--- config.mk ---
export PLATFORM = ihp-sg13g2
export DESIGN_NAME = score_sequencer_flat
export DESIGN_NICKNAME = d
export VERILOG_FILES = /design/src/rtl/score_sequencer_if.sv /design/src/rtl/score_sequencer.sv /design/src/flat_wrapper.sv
export SDC_FILE = /design/constraint.sdc
export NUM_CORES = 1
export LEC_CHECK = 0
export BUFFER_PORTS_ARGS = -buffer_cell sg13g2_buf_4
export CORE_MARGIN = 35
export CORE_UTILIZATION = 25
export DETAILED_ROUTE_END_ITERATION = 12
export PLACE_DENSITY = 0.51
export SLEW_MARGIN = 30
export SYNTH_ARGS = -nofsm -noshare
export SYNTH_HDL_FRONTEND = slang
export SYNTH_SLANG_ARGS = --single-unit
export TNS_END_PERCENT = 10
--- constraint.sdc ---
create_clock -name clk -period 1.14 [get_ports clk]
set_clock_uncertainty 0.1 [all_clocks]
set_input_delay 0.114 -clock clk [delete_from_list [all_inputs] [get_ports clk]]
set_output_delay 0.114 -clock clk [all_outputs]
set_load 0.01 [all_outputs]
--- src/rtl/score_sequencer_if.sv ---
// Point-request / scoreboard-drive bundle between game logic and score_sequencer.
interface score_sequencer_if;
  logic       p1_point;
  logic       p2_point;
  logic       new_game;
  logic       add1_p1;
  logic       add1_p2;
  logic       clear_score;
  logic [3:0] p1_tens;
  logic [3:0] p1_ones;
  logic [3:0] p2_tens;
  logic [3:0] p2_ones;
  logic       game_over;
  logic [1:0] winner;
  logic       drop;

  modport slave (
    input  p1_point, p2_point, new_game,
    output add1_p1, add1_p2, clear_score,
    output p1_tens, p1_ones, p2_tens, p2_ones,
    output game_over, winner, drop
  );

  modport master (
    output p1_point, p2_point, new_game,
    input  add1_p1, add1_p2, clear_score,
    input  p1_tens, p1_ones, p2_tens, p2_ones,
    input  game_over, winner, drop
  );
endinterface

--- src/rtl/score_sequencer.sv ---
// Two-player match controller: queues point requests, issues spaced increment
// pulses to BCD scoreboards, mirrors the scores and sequences clear/restart.
//
// state | meaning
// ------+-------------------------------------------------------------
// CLEAR | clear_score high for two cycles, scores and queues held at 0
// IDLE  | waiting for a pending point; round-robin grant on ties
// PULSE | add1 of the granted player high for this cycle
// GAP   | add1 low; check granted player's mirror against WIN_SCORE
// OVER  | match won; requests ignored until new_game or reset
module score_sequencer #(
  parameter logic [7:0] WIN_SCORE = 8'h11
) (
  input  logic              clk,
  input  logic              reset,
  score_sequencer_if.slave  bus
);

  typedef enum logic [2:0] {S_CLEAR, S_IDLE, S_PULSE, S_GAP, S_OVER} state_t;

  state_t     state, state_nxt;
  logic       clr_cnt, clr_cnt_nxt;
  logic [1:0] pend1, pend1_nxt, pend2, pend2_nxt;
  logic       last_p2, last_p2_nxt;
  logic       cur_p2, cur_p2_nxt;
  logic [7:0] p1_bcd, p1_bcd_nxt, p2_bcd, p2_bcd_nxt;
  logic       add1_p1_r, add1_p1_nxt, add1_p2_r, add1_p2_nxt;
  logic       clear_r, clear_nxt;
  logic [1:0] winner_r, winner_nxt;
  logic       over_r, over_nxt;
  logic       drop_r, drop_nxt;
  logic       grant1, grant2;

  // Same wrap behaviour as the external scoreboard: 09 -> 10, 99 -> 00.
  function automatic logic [7:0] bcd_inc(input logic [7:0] v);
    if (v[3:0] < 4'd9)
      return {v[7:4], v[3:0] + 4'd1};
    else if (v[7:4] < 4'd9)
      return {v[7:4] + 4'd1, 4'd0};
    else
      return 8'h00;
  endfunction

  function automatic logic [1:0] pend_step(input logic [1:0] cnt, input logic req,
                                           input logic grant);
    if (req && !grant)
      return (cnt == 2'd3) ? cnt : cnt + 2'd1;
    else if (grant && !req)
      return cnt - 2'd1;
    else
      return cnt;
  endfunction

  always_ff @(posedge clk) begin
    if (reset) begin
      state     <= S_CLEAR;
      clr_cnt   <= 1'b0;
      pend1     <= 2'd0;
      pend2     <= 2'd0;
      last_p2   <= 1'b1;
      cur_p2    <= 1'b0;
      p1_bcd    <= 8'h00;
      p2_bcd    <= 8'h00;
      add1_p1_r <= 1'b0;
      add1_p2_r <= 1'b0;
      clear_r   <= 1'b1;
      winner_r  <= 2'b00;
      over_r    <= 1'b0;
      drop_r    <= 1'b0;
    end else begin
      state     <= state_nxt;
      clr_cnt   <= clr_cnt_nxt;
      pend1     <= pend1_nxt;
      pend2     <= pend2_nxt;
      last_p2   <= last_p2_nxt;
      cur_p2    <= cur_p2_nxt;
      p1_bcd    <= p1_bcd_nxt;
      p2_bcd    <= p2_bcd_nxt;
      add1_p1_r <= add1_p1_nxt;
      add1_p2_r <= add1_p2_nxt;
      clear_r   <= clear_nxt;
      winner_r  <= winner_nxt;
      over_r    <= over_nxt;
      drop_r    <= drop_nxt;
    end
  end

  always_comb begin
    state_nxt   = state;
    clr_cnt_nxt = clr_cnt;
    pend1_nxt   = pend1;
    pend2_nxt   = pend2;
    last_p2_nxt = last_p2;
    cur_p2_nxt  = cur_p2;
    p1_bcd_nxt  = p1_bcd;
    p2_bcd_nxt  = p2_bcd;
    add1_p1_nxt = 1'b0;
    add1_p2_nxt = 1'b0;
    clear_nxt   = 1'b0;
    winner_nxt  = winner_r;
    over_nxt    = over_r;
    drop_nxt    = 1'b0;
    grant1      = 1'b0;
    grant2      = 1'b0;

    case (state)
      S_CLEAR: begin
        pend1_nxt  = 2'd0;
        pend2_nxt  = 2'd0;
        p1_bcd_nxt = 8'h00;
        p2_bcd_nxt = 8'h00;
        winner_nxt = 2'b00;
        over_nxt   = 1'b0;
        if (clr_cnt) begin
          state_nxt   = S_IDLE;
          clr_cnt_nxt = 1'b0;
        end else begin
          clr_cnt_nxt = 1'b1;
          clear_nxt   = 1'b1;
        end
      end
      S_IDLE: begin
        grant1 = (pend1 != 2'd0) && ((pend2 == 2'd0) || last_p2);
        grant2 = (pend2 != 2'd0) && !grant1;
        if (grant1) begin
          state_nxt   = S_PULSE;
          add1_p1_nxt = 1'b1;
          p1_bcd_nxt  = bcd_inc(p1_bcd);
          last_p2_nxt = 1'b0;
          cur_p2_nxt  = 1'b0;
        end else if (grant2) begin
          state_nxt   = S_PULSE;
          add1_p2_nxt = 1'b1;
          p2_bcd_nxt  = bcd_inc(p2_bcd);
          last_p2_nxt = 1'b1;
          cur_p2_nxt  = 1'b1;
        end
      end
      S_PULSE: state_nxt = S_GAP;
      S_GAP: begin
        if ((cur_p2 ? p2_bcd : p1_bcd) == WIN_SCORE) begin
          state_nxt  = S_OVER;
          over_nxt   = 1'b1;
          winner_nxt = cur_p2 ? 2'b10 : 2'b01;
        end else begin
          state_nxt = S_IDLE;
        end
      end
      S_OVER: begin
        pend1_nxt = 2'd0;
        pend2_nxt = 2'd0;
      end
      default: state_nxt = S_CLEAR;
    endcase

    if (state == S_IDLE || state == S_PULSE || state == S_GAP) begin
      pend1_nxt = pend_step(pend1, bus.p1_point, grant1);
      pend2_nxt = pend_step(pend2, bus.p2_point, grant2);
      drop_nxt  = (bus.p1_point && !grant1 && pend1 == 2'd3) ||
                  (bus.p2_point && !grant2 && pend2 == 2'd3);
    end

    // Restart wins over any grant or queued point in the same cycle.
    if (bus.new_game) begin
      state_nxt   = S_CLEAR;
      clr_cnt_nxt = 1'b0;
      clear_nxt   = 1'b1;
      pend1_nxt   = 2'd0;
      pend2_nxt   = 2'd0;
      p1_bcd_nxt  = 8'h00;
      p2_bcd_nxt  = 8'h00;
      winner_nxt  = 2'b00;
      over_nxt    = 1'b0;
      add1_p1_nxt = 1'b0;
      add1_p2_nxt = 1'b0;
      drop_nxt    = 1'b0;
    end
  end

  assign bus.add1_p1     = add1_p1_r;
  assign bus.add1_p2     = add1_p2_r;
  assign bus.clear_score = clear_r;
  assign bus.p1_tens     = p1_bcd[7:4];
  assign bus.p1_ones     = p1_bcd[3:0];
  assign bus.p2_tens     = p2_bcd[7:4];
  assign bus.p2_ones     = p2_bcd[3:0];
  assign bus.game_over   = over_r;
  assign bus.winner      = winner_r;
  assign bus.drop        = drop_r;

endmodule
--- src/flat_wrapper.sv ---
// flat-port wrapper written by rule: the top's interface ports become plain ports
module score_sequencer_flat 
#(
  parameter logic [7:0] WIN_SCORE = 8'h11
)
  (clk, reset, bus_p1_point, bus_p2_point, bus_new_game, bus_add1_p1, bus_add1_p2, bus_clear_score, bus_p1_tens, bus_p1_ones, bus_p2_tens, bus_p2_ones, bus_game_over, bus_winner, bus_drop);
  score_sequencer_if bus_i ();
  input  logic clk;
  input  logic reset;
  input wire logic [$bits(bus_i.p1_point)-1:0] bus_p1_point;
  input wire logic [$bits(bus_i.p2_point)-1:0] bus_p2_point;
  input wire logic [$bits(bus_i.new_game)-1:0] bus_new_game;
  output wire logic [$bits(bus_i.add1_p1)-1:0] bus_add1_p1;
  output wire logic [$bits(bus_i.add1_p2)-1:0] bus_add1_p2;
  output wire logic [$bits(bus_i.clear_score)-1:0] bus_clear_score;
  output wire logic [$bits(bus_i.p1_tens)-1:0] bus_p1_tens;
  output wire logic [$bits(bus_i.p1_ones)-1:0] bus_p1_ones;
  output wire logic [$bits(bus_i.p2_tens)-1:0] bus_p2_tens;
  output wire logic [$bits(bus_i.p2_ones)-1:0] bus_p2_ones;
  output wire logic [$bits(bus_i.game_over)-1:0] bus_game_over;
  output wire logic [$bits(bus_i.winner)-1:0] bus_winner;
  output wire logic [$bits(bus_i.drop)-1:0] bus_drop;
  assign bus_i.p1_point = bus_p1_point;
  assign bus_i.p2_point = bus_p2_point;
  assign bus_i.new_game = bus_new_game;
  assign bus_add1_p1 = bus_i.add1_p1;
  assign bus_add1_p2 = bus_i.add1_p2;
  assign bus_clear_score = bus_i.clear_score;
  assign bus_p1_tens = bus_i.p1_tens;
  assign bus_p1_ones = bus_i.p1_ones;
  assign bus_p2_tens = bus_i.p2_tens;
  assign bus_p2_ones = bus_i.p2_ones;
  assign bus_game_over = bus_i.game_over;
  assign bus_winner = bus_i.winner;
  assign bus_drop = bus_i.drop;
  score_sequencer #(.WIN_SCORE(WIN_SCORE)) u_core (.clk(clk), .reset(reset), .bus(bus_i));
endmodule
==> impl_metrics.env, run 1 <==
export IMPL_antenna_cells=0
export IMPL_cts_sinks=33
export IMPL_wl_per_cell_um=22.1
export IMPL_worstPathRequired_ns=1.13
export IMPL_wirelength_um=8090
export IMPL_ioPinCount=28
export IMPL_max_slew_margin_rel=0.917
export IMPL_drv_fanout=0
export IMPL_clock_latency_ns=0.23
export IMPL_rows=30
export IMPL_die_h_um=187
export IMPL_place_ws_ns=-0.140
export IMPL_syn_area_per_cell_um2=15.6
export IMPL_cts_tree="done"
export IMPL_outcome="finished with violations"
export IMPL_ir_worst_vdd_mv=4.64
export IMPL_num_vias=2005
export IMPL_cts_buffer_depth=2
export IMPL_drive_gt1_frac=0.210
export IMPL_portBuffers=27
export IMPL_htree_num_levels=3
export IMPL_ys_seq_area_frac=0.472
export IMPL_drv_cap=0
export IMPL_cpPeakStageDelay_ns=0.20
export IMPL_dieArea_mm2=0.0350
export IMPL_path_clk_slew_ns=0.04
export IMPL_cp_cell_sequence="or2_1, o21ai_1, buf_2, nor3_1, o21ai_1, a221oi_1"
export IMPL_rsz0062_at_grt="yes"
export IMPL_hp_class="in -> reg"
export IMPL_coreArea_mm2=0.0132
export IMPL_netlist_cell_type_count=35
export IMPL_setup_ws_ns=-0.0515
export IMPL_startpoint_type="flip-flop"
export IMPL_synthTopCellsByArea="dfrbpq_1 47%, o21ai_1 7.4%, a21oi_1 6.9%, nor3_1 3.7%, nand2_1 3.2%"
export IMPL_layout_commonest_cell="buf_1"
export IMPL_seqCellArea_mm2=0.00163
export IMPL_slew_violations=0
export IMPL_cpMostUsedCell="o21ai_1"
export IMPL_path_class="reg -> reg"
export IMPL_grt_pass1_wl_um=12700
export IMPL_end_kind="flip-flop"
export IMPL_finalHoldViolCount=0
export IMPL_synth_top_area_cell="dfrbpq_1"
export IMPL_synthCells=219
export IMPL_ant_nets=0
export IMPL_grt_max_degree=9
export IMPL_holdWs_ns=0.0342
export IMPL_num_fill_cells=902
export IMPL_fmax_mhz=839
export IMPL_synthesis_area_mm2=0.00342
export IMPL_synthFlopType="dfrbpq_1"
export IMPL_die_w_um=187
export IMPL_synth_seq_cells=33
export IMPL_layout_common_cells="62 x buf_1, 37 x buf_4, 33 x tiehi, 28 x o21ai_1, 25 x dfrbpq_1"
export IMPL_p_leak_uw=0.538
export IMPL_setup_viol=16
export IMPL_viasPerCell=5.48
export IMPL_antenna_found_initial=0
export IMPL_globalplace_congestion=0.484
export IMPL_synth_top_area_share=0.472
export IMPL_worst_pin_slew_ns=0.207
export IMPL_drt_iter0_markers=102
export IMPL_fin_crit_ns=1.19
export IMPL_multi_input_area_mm2=0.00165
export IMPL_drc=0
export IMPL_globalRoute_totalOverflow=0
export IMPL_worstPathArrival_ns=1.19
export IMPL_grt_pass1_vias=2036
export IMPL_start_util=0.259
export IMPL_power_density_mw_per_mm2=477
export IMPL_drt_first_pass_iters=6
export IMPL_cts_root_buf="buf_4"
export IMPL_syn2layout_area_growth_pct=41.7
export IMPL_post_route_period_util=1.05
export IMPL_cpMaxStageDelayCell="dfrbpq_2"
export IMPL_critPathMaxFanout=4
export IMPL_ys_warnings_count=1
export IMPL_violations="setup timing"
export IMPL_dp_hpwl_um=6320
export IMPL_track_usage=0.0327
export IMPL_taps=0
export IMPL_final_nets=366
export IMPL_numCtsBuffers=9
==> cells in the mapped netlist (3+ instances only) <==
master	number
nor2b_1	4
and2_1	4
nor3_1	14
nand2b_1	3
nand3_1	5
a21o_1	3
or3_1	4
buf_1	4
a21oi_1	26
nand4_1	8
nor2_1	15
nand3b_1	4
o21ai_1	28
nand2_1	15
nor4_1	4
inv_1	13
or2_1	4
a221oi_1	6
dfrbpq_1	33
==> flip-flops by register name (all words and copies together) (netlist names) <==
name	count
u_core.bus.clear_score	1
u_core.bus.add1_p1	1
u_core.bus.add1_p2	1
u_core.p2_bcd	8
u_core.last_p2	1
u_core.p1_bcd	8
u_core.bus.game_over	1
u_core.bus.winner	2
u_core.bus.drop	1
u_core.state	3
u_core.pend2	2
u_core.clr_cnt	1
u_core.pend1	2
u_core.cur_p2	1
==> logic make-up after synthesis <==
family	Yosys count	synth area share
multiplexers	2	0.0106
XOR/XNOR	2	0.00848
AO/OA/AOI/OAI	66	0.190
AND/OR/NAND/NOR	93	0.259
buffers and inverters	22	0.0573
other	1	0.00212
flip-flops	33	0.472
==> power by group <==
group          switching, uW  internal [uW]
logic                   71.1           50.0
registers               3.30           1560
clock network            317            308
==> final timing paths <==
check / slack [ns] / end / startpoint / cells past startpoint
setup / recovery: -0.05 / u_core.pend1[0]$_SDFFE_PP0P_ / u_core.pend1[1]$_SDFFE_PP0P_ / 6
hold / removal: 0.03 / u_core.pend2[1]$_SDFFE_PP0P_ / bus_p2_point / 3
setup reg to reg: -0.05 / u_core.pend1[0]$_SDFFE_PP0P_ / u_core.pend1[1]$_SDFFE_PP0P_ / 6
hold reg to reg: 0.20 / u_core.pend1[1]$_SDFFE_PP0P_ / u_core.pend1[0]$_SDFFE_PP0P_ / 2
==> layout make-up <==
cell class / count / area share
inverters: 15 / 0.0183
repair buffers: 106 / 0.220
clock buffers: 9 / 0.0269
flip-flops and latches: 33 / 0.336
tie cells: 33 / 0.0494
clock inverters: 7 / 0.00786
multi-input cells: 163 / 0.341
==> worst max-delay path: cells and delay by family (launching register included) <==
kind | cells | cell delay (ns)
flops | 1 | 0.20
compound gates | 3 | 0.38
simple gates | 2 | 0.24
buf+inv | 1 | 0.13
==> layer usage <==
metal   up-vias  track usage  routed length (um)
Metal1     1070            -                   -
Metal2      915       0.0802                4440
Metal3       20       0.0532                3560
Metal4        0            0                  84
Metal5        -            0                   0
==> metrics by stage <==
stage          utilization  setup TNS (ns)  instances  cell area [um2]  power [uW]
2_1_floorplan            -          -0.693        251             3660        1650
3_3_place_gp         0.341           -1.35        341             4510        1700
3_5_place_dp         0.341           -1.28        341             4510        1700
4_1_cts              0.361          -0.385        360             4770        2330
5_1_grt              0.367           -2.50        366             4850        2410
6_report             0.367          -0.395        366             4850        2310
==> timing repair <==
item / CTS / global route
setup endpoints to repair: 25 / 26
hold endpoints to repair: 2 / 0
resized for setup: 15 / 9
setup buffers: 2 / 6
pin swaps: 21 / 12
hold buffers: 1 / 0
Power figures use the tool's default switching activity.
==> run 2, diff against run 1 <==
--- a/config.mk
+++ b/config.mk
@@ -6,8 +6,8 @@
 export NUM_CORES = 1
 export LEC_CHECK = 0
 export BUFFER_PORTS_ARGS = -buffer_cell sg13g2_buf_4
-export CORE_MARGIN = 35
 export CORE_UTILIZATION = 25
+export CTS_CLUSTER_DIAMETER = 50
 export DETAILED_ROUTE_END_ITERATION = 12
 export PLACE_DENSITY = 0.51
 export SLEW_MARGIN = 30
==> run 2 against run 1 <==
Effect of this change:
- the run still ends with setup timing unresolved
- sequential cell count did not move
- critical path depth rose by 1
- clock-buffer cell count did not move
- clock power barely moved
- non-clock buffer count rose by 8
- core utilization rose by 0.52 points
- setup slack got worse by 0.014 ns
- sequential share of layout area fell by 0.51 points
- sequential power barely moved
- global-route usage rose by 1.5 points
- cell count rose by 2.2%
- fmax fell by 1.2%
==> impl_metrics.env, run 2 (synthesis results as in run 1) <==
export IMPL_worst_pin_slew_ns=0.216
export IMPL_antenna_cells=0
export IMPL_max_slew_margin_rel=0.914
export IMPL_switching_share=0.169
export IMPL_violations="setup timing"
export IMPL_layout_common_cells="66 x buf_1, 38 x buf_4, 33 x tiehi, 28 x o21ai_1, 26 x dfrbpq_1"
export IMPL_num_fill_cells=893
export IMPL_end_kind="flip-flop"
export IMPL_ir_worst_vdd_mv=4.36
export IMPL_final_core_util=0.372
export IMPL_p_int_uw=1920
export IMPL_setup_viol=18
export IMPL_fin_crit_ns=1.21
export IMPL_path_class="reg -> reg"
export IMPL_ioPinCount=28
export IMPL_coreArea_mm2=0.0132
export IMPL_r2r_slack_ns=-0.07
export IMPL_p_sw_uw=390
export IMPL_power_density_mw_per_mm2=470
export IMPL_layout_commonest_cell="buf_1"
export IMPL_grt_pass1_vias=2077
export IMPL_cts_sinks=33
export IMPL_drive_gt1_frac=0.227
export IMPL_worstPathRequired_ns=1.16
export IMPL_wirelength_um=7590
export IMPL_start_util=0.259
export IMPL_p_leak_uw=0.535
export IMPL_globalplace_congestion=0.482
export IMPL_final_nets=374
export IMPL_stdcell_count=374
export IMPL_clock_latency_ns=0.23
export IMPL_drc=0
export IMPL_track_usage=0.0473
export IMPL_post_route_period_util=1.06
export IMPL_cts_tree="done"
export IMPL_die_w_um=152
export IMPL_globalRoute_totalOverflow=0
export IMPL_viasPerCell=5.34
export IMPL_antenna_found_initial=0
export IMPL_drv_cap=0
export IMPL_grt_pass1_wl_um=12400
export IMPL_place_inst=346
export IMPL_critPathMaxFanout=7
export IMPL_syn2layout_area_growth_pct=43.7
export IMPL_multi_input_area_mm2=0.00168
export IMPL_wl_per_cell_um=20.3
export IMPL_rsz0062_at_grt="yes"
export IMPL_setup_ws_ns=-0.0657
export IMPL_drt_iter0_markers=167
export IMPL_cts_buffer_depth=2
export IMPL_path_clk_slew_ns=0.04
export IMPL_num_vias=1998
export IMPL_slew_violations=0
export IMPL_taps=0
export IMPL_ant_nets=0
export IMPL_startpoint_type="flip-flop"
export IMPL_seqCellArea_mm2=0.00163
export IMPL_dp_hpwl_um=5870
export IMPL_worstPathArrival_ns=1.22
export IMPL_htree_num_levels=3
export IMPL_cts_root_buf="buf_4"
export IMPL_rows=30
export IMPL_outcome="finished with violations"
export IMPL_portBuffers=27
export IMPL_fmax_mhz=829
export IMPL_dieArea_mm2=0.0231
export IMPL_grt_max_degree=9
export IMPL_largestRegisters="u_core.p1_bcd (8), u_core.p2_bcd (8), u_core.state (3)"
export IMPL_hp_class="in -> reg"
export IMPL_drt_first_pass_iters=4
export IMPL_die_h_um=152
export IMPL_drv_fanout=0
export IMPL_finalHoldViolCount=0
export IMPL_numCtsBuffers=9
export IMPL_seqPwrFrac=0.677
export IMPL_pwr_share_comb=0.054
export IMPL_p_clk_frac=0.269
-- run 2: power by group through the flow --
stage / logic [uW] / registers [uW] / clock network [uW]
finish: 124 / 1570 / 622
global route: 139 / 1560 / 703
CTS: 120 / 1570 / 644
detailed placement: 111 / 1580 / 0
global placement: 110 / 1580 / 0
floorplan: 60.7 / 1590 / 0
-- run 2: layout make-up --
class,instances,area share
multi-input combinational,163,0.342
clock buffer,9,0.0266
timing repair buffer,114,0.225
inverter,15,0.0181
sequential,33,0.331
clock inverter,7,0.00775
tie,33,0.0487
-- run 2: what timing repair did --
item	in CTS	in global routing
hold endpoints to repair	2	0
hold buffers	1	0
gates resized for setup	18	8
setup buffers	6	5
endpoints found under the setup margin	25	26
pin swaps	19	7
-- run 2: layer usage --
metal,vias up,GRT usage,wire length (um)
Metal5,-,0,0
Metal4,0,0,154
Metal1,1084,-,-
Metal2,875,0.117,4050
Metal3,39,0.0765,3380
-- run 2: path summary, 6_finish.rpt --
path                                     start                       endpoint  cells past startpoint
hold / removal                    bus_p2_point   u_core.pend2[1]$_SDFFE_PP0P_                      3
setup reg to reg  u_core.state[2]$_SDFFE_PP0P_  u_core.p2_bcd[4]$_SDFFE_PP0P_                      7
hold reg to reg   u_core.pend1[0]$_SDFFE_PP0P_   u_core.pend1[1]$_SDFFE_PP0P_                      2
setup / recovery  u_core.state[2]$_SDFFE_PP0P_  u_core.p2_bcd[4]$_SDFFE_PP0P_                      7
-- run 2: critical path: stages, from the launching register on --
cell and delay (ns):
dfrbpq_2 0.19, nand2b_2 0.14, nand2b_2 0.19, buf_8 0.12, a21oi_2 0.06, o21ai_1 0.13, buf_1 0.11, a21oi_2 0.05
-- run 2: per-stage QoR --
step / TNS [ns] / hold WS, ns / worst slack [ns] / power [uW] / cell area (um2)
detailed placement: -1.33 / 0.177 / -0.139 / 1700 / 4540
finish: -0.559 / 0.0239 / -0.0657 / 2310 / 4920
floorplan: -0.693 / 0.0698 / -0.0742 / 1650 / 3660
global route: -2.39 / 0.0276 / -0.131 / 2410 / 4920
global placement: -0.950 / 0.176 / -0.105 / 1700 / 4540
CTS: -0.510 / 0.0125 / -0.0491 / 2330 / 4850
==> run 3, diff against run 2 <==
--- a/config.mk
+++ b/config.mk
@@ -9,7 +9,7 @@
 export CORE_UTILIZATION = 25
 export CTS_CLUSTER_DIAMETER = 50
 export DETAILED_ROUTE_END_ITERATION = 12
-export PLACE_DENSITY = 0.51
+export PLACE_DENSITY = 0.5
 export SLEW_MARGIN = 30
 export SYNTH_ARGS = -nofsm -noshare
 export SYNTH_HDL_FRONTEND = slang
==> constraint.sdc (replaced) <==
create_clock -name clk -period 1.46 [get_ports clk]
set_clock_uncertainty 0.1 [all_clocks]
set_input_delay 0.146 -clock clk [delete_from_list [all_inputs] [get_ports clk]]
set_output_delay 0.146 -clock clk [all_outputs]
set_load 0.01 [all_outputs]
==> run 3 against run 2 <==
Effect of this change:
- the flow now finishes without violations
- sequential power decreased by 22%
- routed wire length fell by 7.9%
- first-iteration DRC count decreased by 62%
- setup slack improved by 0.16 ns
- sequential share of layout area rose by 3.9 points
- core utilization is 4.2 points lower
- combinational power fell by 37%
- highest routed layer unchanged
==> impl_metrics.env, run 3 (synthesis results as in run 1) <==
export IMPL_outcome="complete, no violations"
export IMPL_fmax_mhz=735
export IMPL_ant_nets=0
export IMPL_grt_max_degree=9
export IMPL_multi_input_area_mm2=0.00160
export IMPL_num_fill_cells=900
export IMPL_pwr_share_comb=0.044
export IMPL_dieArea_mm2=0.0231
export IMPL_fin_crit_ns=1.36
export IMPL_dr_wl_metal3_um=3170
export IMPL_drt_first_pass_iters=4
export IMPL_p_sw_uw=294
export IMPL_ioPinCount=28
export IMPL_numCtsBuffers=9
export IMPL_final_core_util=0.330
export IMPL_place_inst=300
export IMPL_globalplace_congestion=0.483
export IMPL_power_density_mw_per_mm2=409
export IMPL_startpoint_type="flip-flop"
export IMPL_startpoint="u_core.pend2[1]$_SDFFE_PP0P_"
export IMPL_final_nets=320
export IMPL_antenna_cells=0
export IMPL_stdcell_area_mm2=0.00436
export IMPL_largestRegisters="u_core.p1_bcd (8), u_core.p2_bcd (8), u_core.state (3)"
export IMPL_num_vias=1796
export IMPL_start_util=0.259
export IMPL_setup_ws_ns=0.0989
export IMPL_layout_common_cells="36 x buf_4, 33 x dfrbpq_1, 33 x tiehi, 29 x buf_1, 28 x o21ai_1"
export IMPL_p_leak_uw=0.568
export IMPL_min_from="bus_p2_point"
export IMPL_taps=0
export IMPL_cp_top_family="compound AO/OA/AOI/OAI gates"
export IMPL_slew_violations=0
export IMPL_die_w_um=152
export IMPL_cts_root_buf="buf_4"
export IMPL_path_clk_slew_ns=0.04
export IMPL_layout_commonest_cell="buf_4"
export IMPL_ir_worst_vdd_mv=5.20
export IMPL_wirelength_metal2_um=3780
export IMPL_drv_cap=0
export IMPL_drv_fanout=0
export IMPL_path_class="reg -> reg"
export IMPL_route_metal4_wl_um=45
export IMPL_grt_pass1_vias=1870
export IMPL_end_kind="flip-flop"
export IMPL_track_usage=0.0435
export IMPL_stdcell_count=320
export IMPL_portBuffers=27
export IMPL_cp_cell_sequence="nor2_1, o21ai_1, buf_2, o21ai_1, nand4_1, a21oi_1"
export IMPL_cts_tree="done"
export IMPL_reg2reg_from="u_core.pend2[1]$_SDFFE_PP0P_"
export IMPL_max_slew_margin_rel=0.863
export IMPL_r2r_slack_ns=0.1
export IMPL_rows=30
export IMPL_cts_buffer_depth=2
export IMPL_worst_pin_slew_ns=0.345
export IMPL_wirelength_um=7000
export IMPL_worstPathRequired_ns=1.46
export IMPL_seqPwrFrac=0.687
export IMPL_syn2layout_area_growth_pct=27.5
export IMPL_cp_num_buf_inv=1
export IMPL_die_h_um=152
export IMPL_cts_sinks=33
export IMPL_critPathMaxFanout=5
export IMPL_drt_iter0_markers=64
export IMPL_cpMaxStageDelayCell="o21ai_1"
export IMPL_p_clk_frac=0.269
export IMPL_htree_num_levels=3
export IMPL_clock_latency_ns=0.23
export IMPL_grt_pass1_wl_um=11400
export IMPL_finalHoldViolCount=0
export IMPL_post_route_period_util=0.932
export IMPL_globalRoute_totalOverflow=0
export IMPL_seqCellArea_mm2=0.00162
export IMPL_cpPeakStageDelay_ns=0.25
export IMPL_drc=0
export IMPL_coreArea_mm2=0.0132
export IMPL_hp_class="in -> reg"
export IMPL_place_ws_ns=0.0255
export IMPL_switching_share=0.165
export IMPL_place_area_mm2=0.00415
export IMPL_worstPathArrival_ns=1.36
export IMPL_wl_per_cell_um=21.9
export IMPL_dp_hpwl_um=5450
export IMPL_antenna_found_initial=0
export IMPL_p_int_uw=1490
export IMPL_drive_gt1_frac=0.147
export IMPL_viasPerCell=5.61
export IMPL_rsz0062_at_grt="yes"
export IMPL_cpMostUsedCell="o21ai_1"
export IMPL_setup_viol=0
[run 3: power by group through the flow]
stage	clock network [uW]	logic, uW	registers [uW]
after floorplan	0	47.4	1240
after global placement	0	75.6	1240
after detailed placement	0	75.3	1240
after CTS	507	77.5	1220
after global routing	543	89.2	1220
final	480	78.4	1220
[run 3: layer usage]
metal   track usage  part of all wire
Metal5            0                 0
Metal4            0            0.0064
Metal3       0.0704              0.45
Metal2        0.108              0.54
[run 3: area by class of cell]
| type | instances | share of cell area |
|---|---|---|
| clock inverters | 7 | 0.00874 |
| tie cells | 33 | 0.0549 |
| repair buffers | 60 | 0.148 |
| multi-input cells | 163 | 0.367 |
| clock buffers | 9 | 0.0300 |
| inverters | 15 | 0.0204 |
| flip-flops and latches | 33 | 0.371 |
[run 3: tightest hold or removal path, delay by kind of cell]
kind	cells	cell delay (ns)
buffers and inverters	1	0.07
AOI/OAI and AO/OA	2	0.15
[run 3: path summary, 6_finish.rpt]
| kind | cells past startpoint | endpoint |
|---|---|---|
| max | 6 | u_core.p1_bcd[4]$_SDFFE_PP0P_ |
| min | 3 | u_core.pend2[1]$_SDFFE_PP0P_ |
| max reg2reg | 6 | u_core.p1_bcd[4]$_SDFFE_PP0P_ |
| min reg2reg | 2 | u_core.pend1[1]$_SDFFE_PP0P_ |
[run 3: metrics by stage]
stage,hold WS (ns),power (uW),setup TNS [ns]
2_1_floorplan,0.102,1290,0
4_1_cts,0.0520,1810,0
5_1_grt,0.0465,1850,-0.0494
3_3_place_gp,0.187,1310,0
3_5_place_dp,0.188,1310,0
6_report,0.0683,1780,0
[run 3: repair_timing]
| action | 4_1_cts | 5_1_grt |
|---|---|---|
| setup buffers | 0 | 3 |
| hold buffers | 1 | 0 |
| setup endpoints to repair | 0 | 11 |
| resized for setup | 0 | 1 |
| hold endpoints to repair | 1 | 0 |
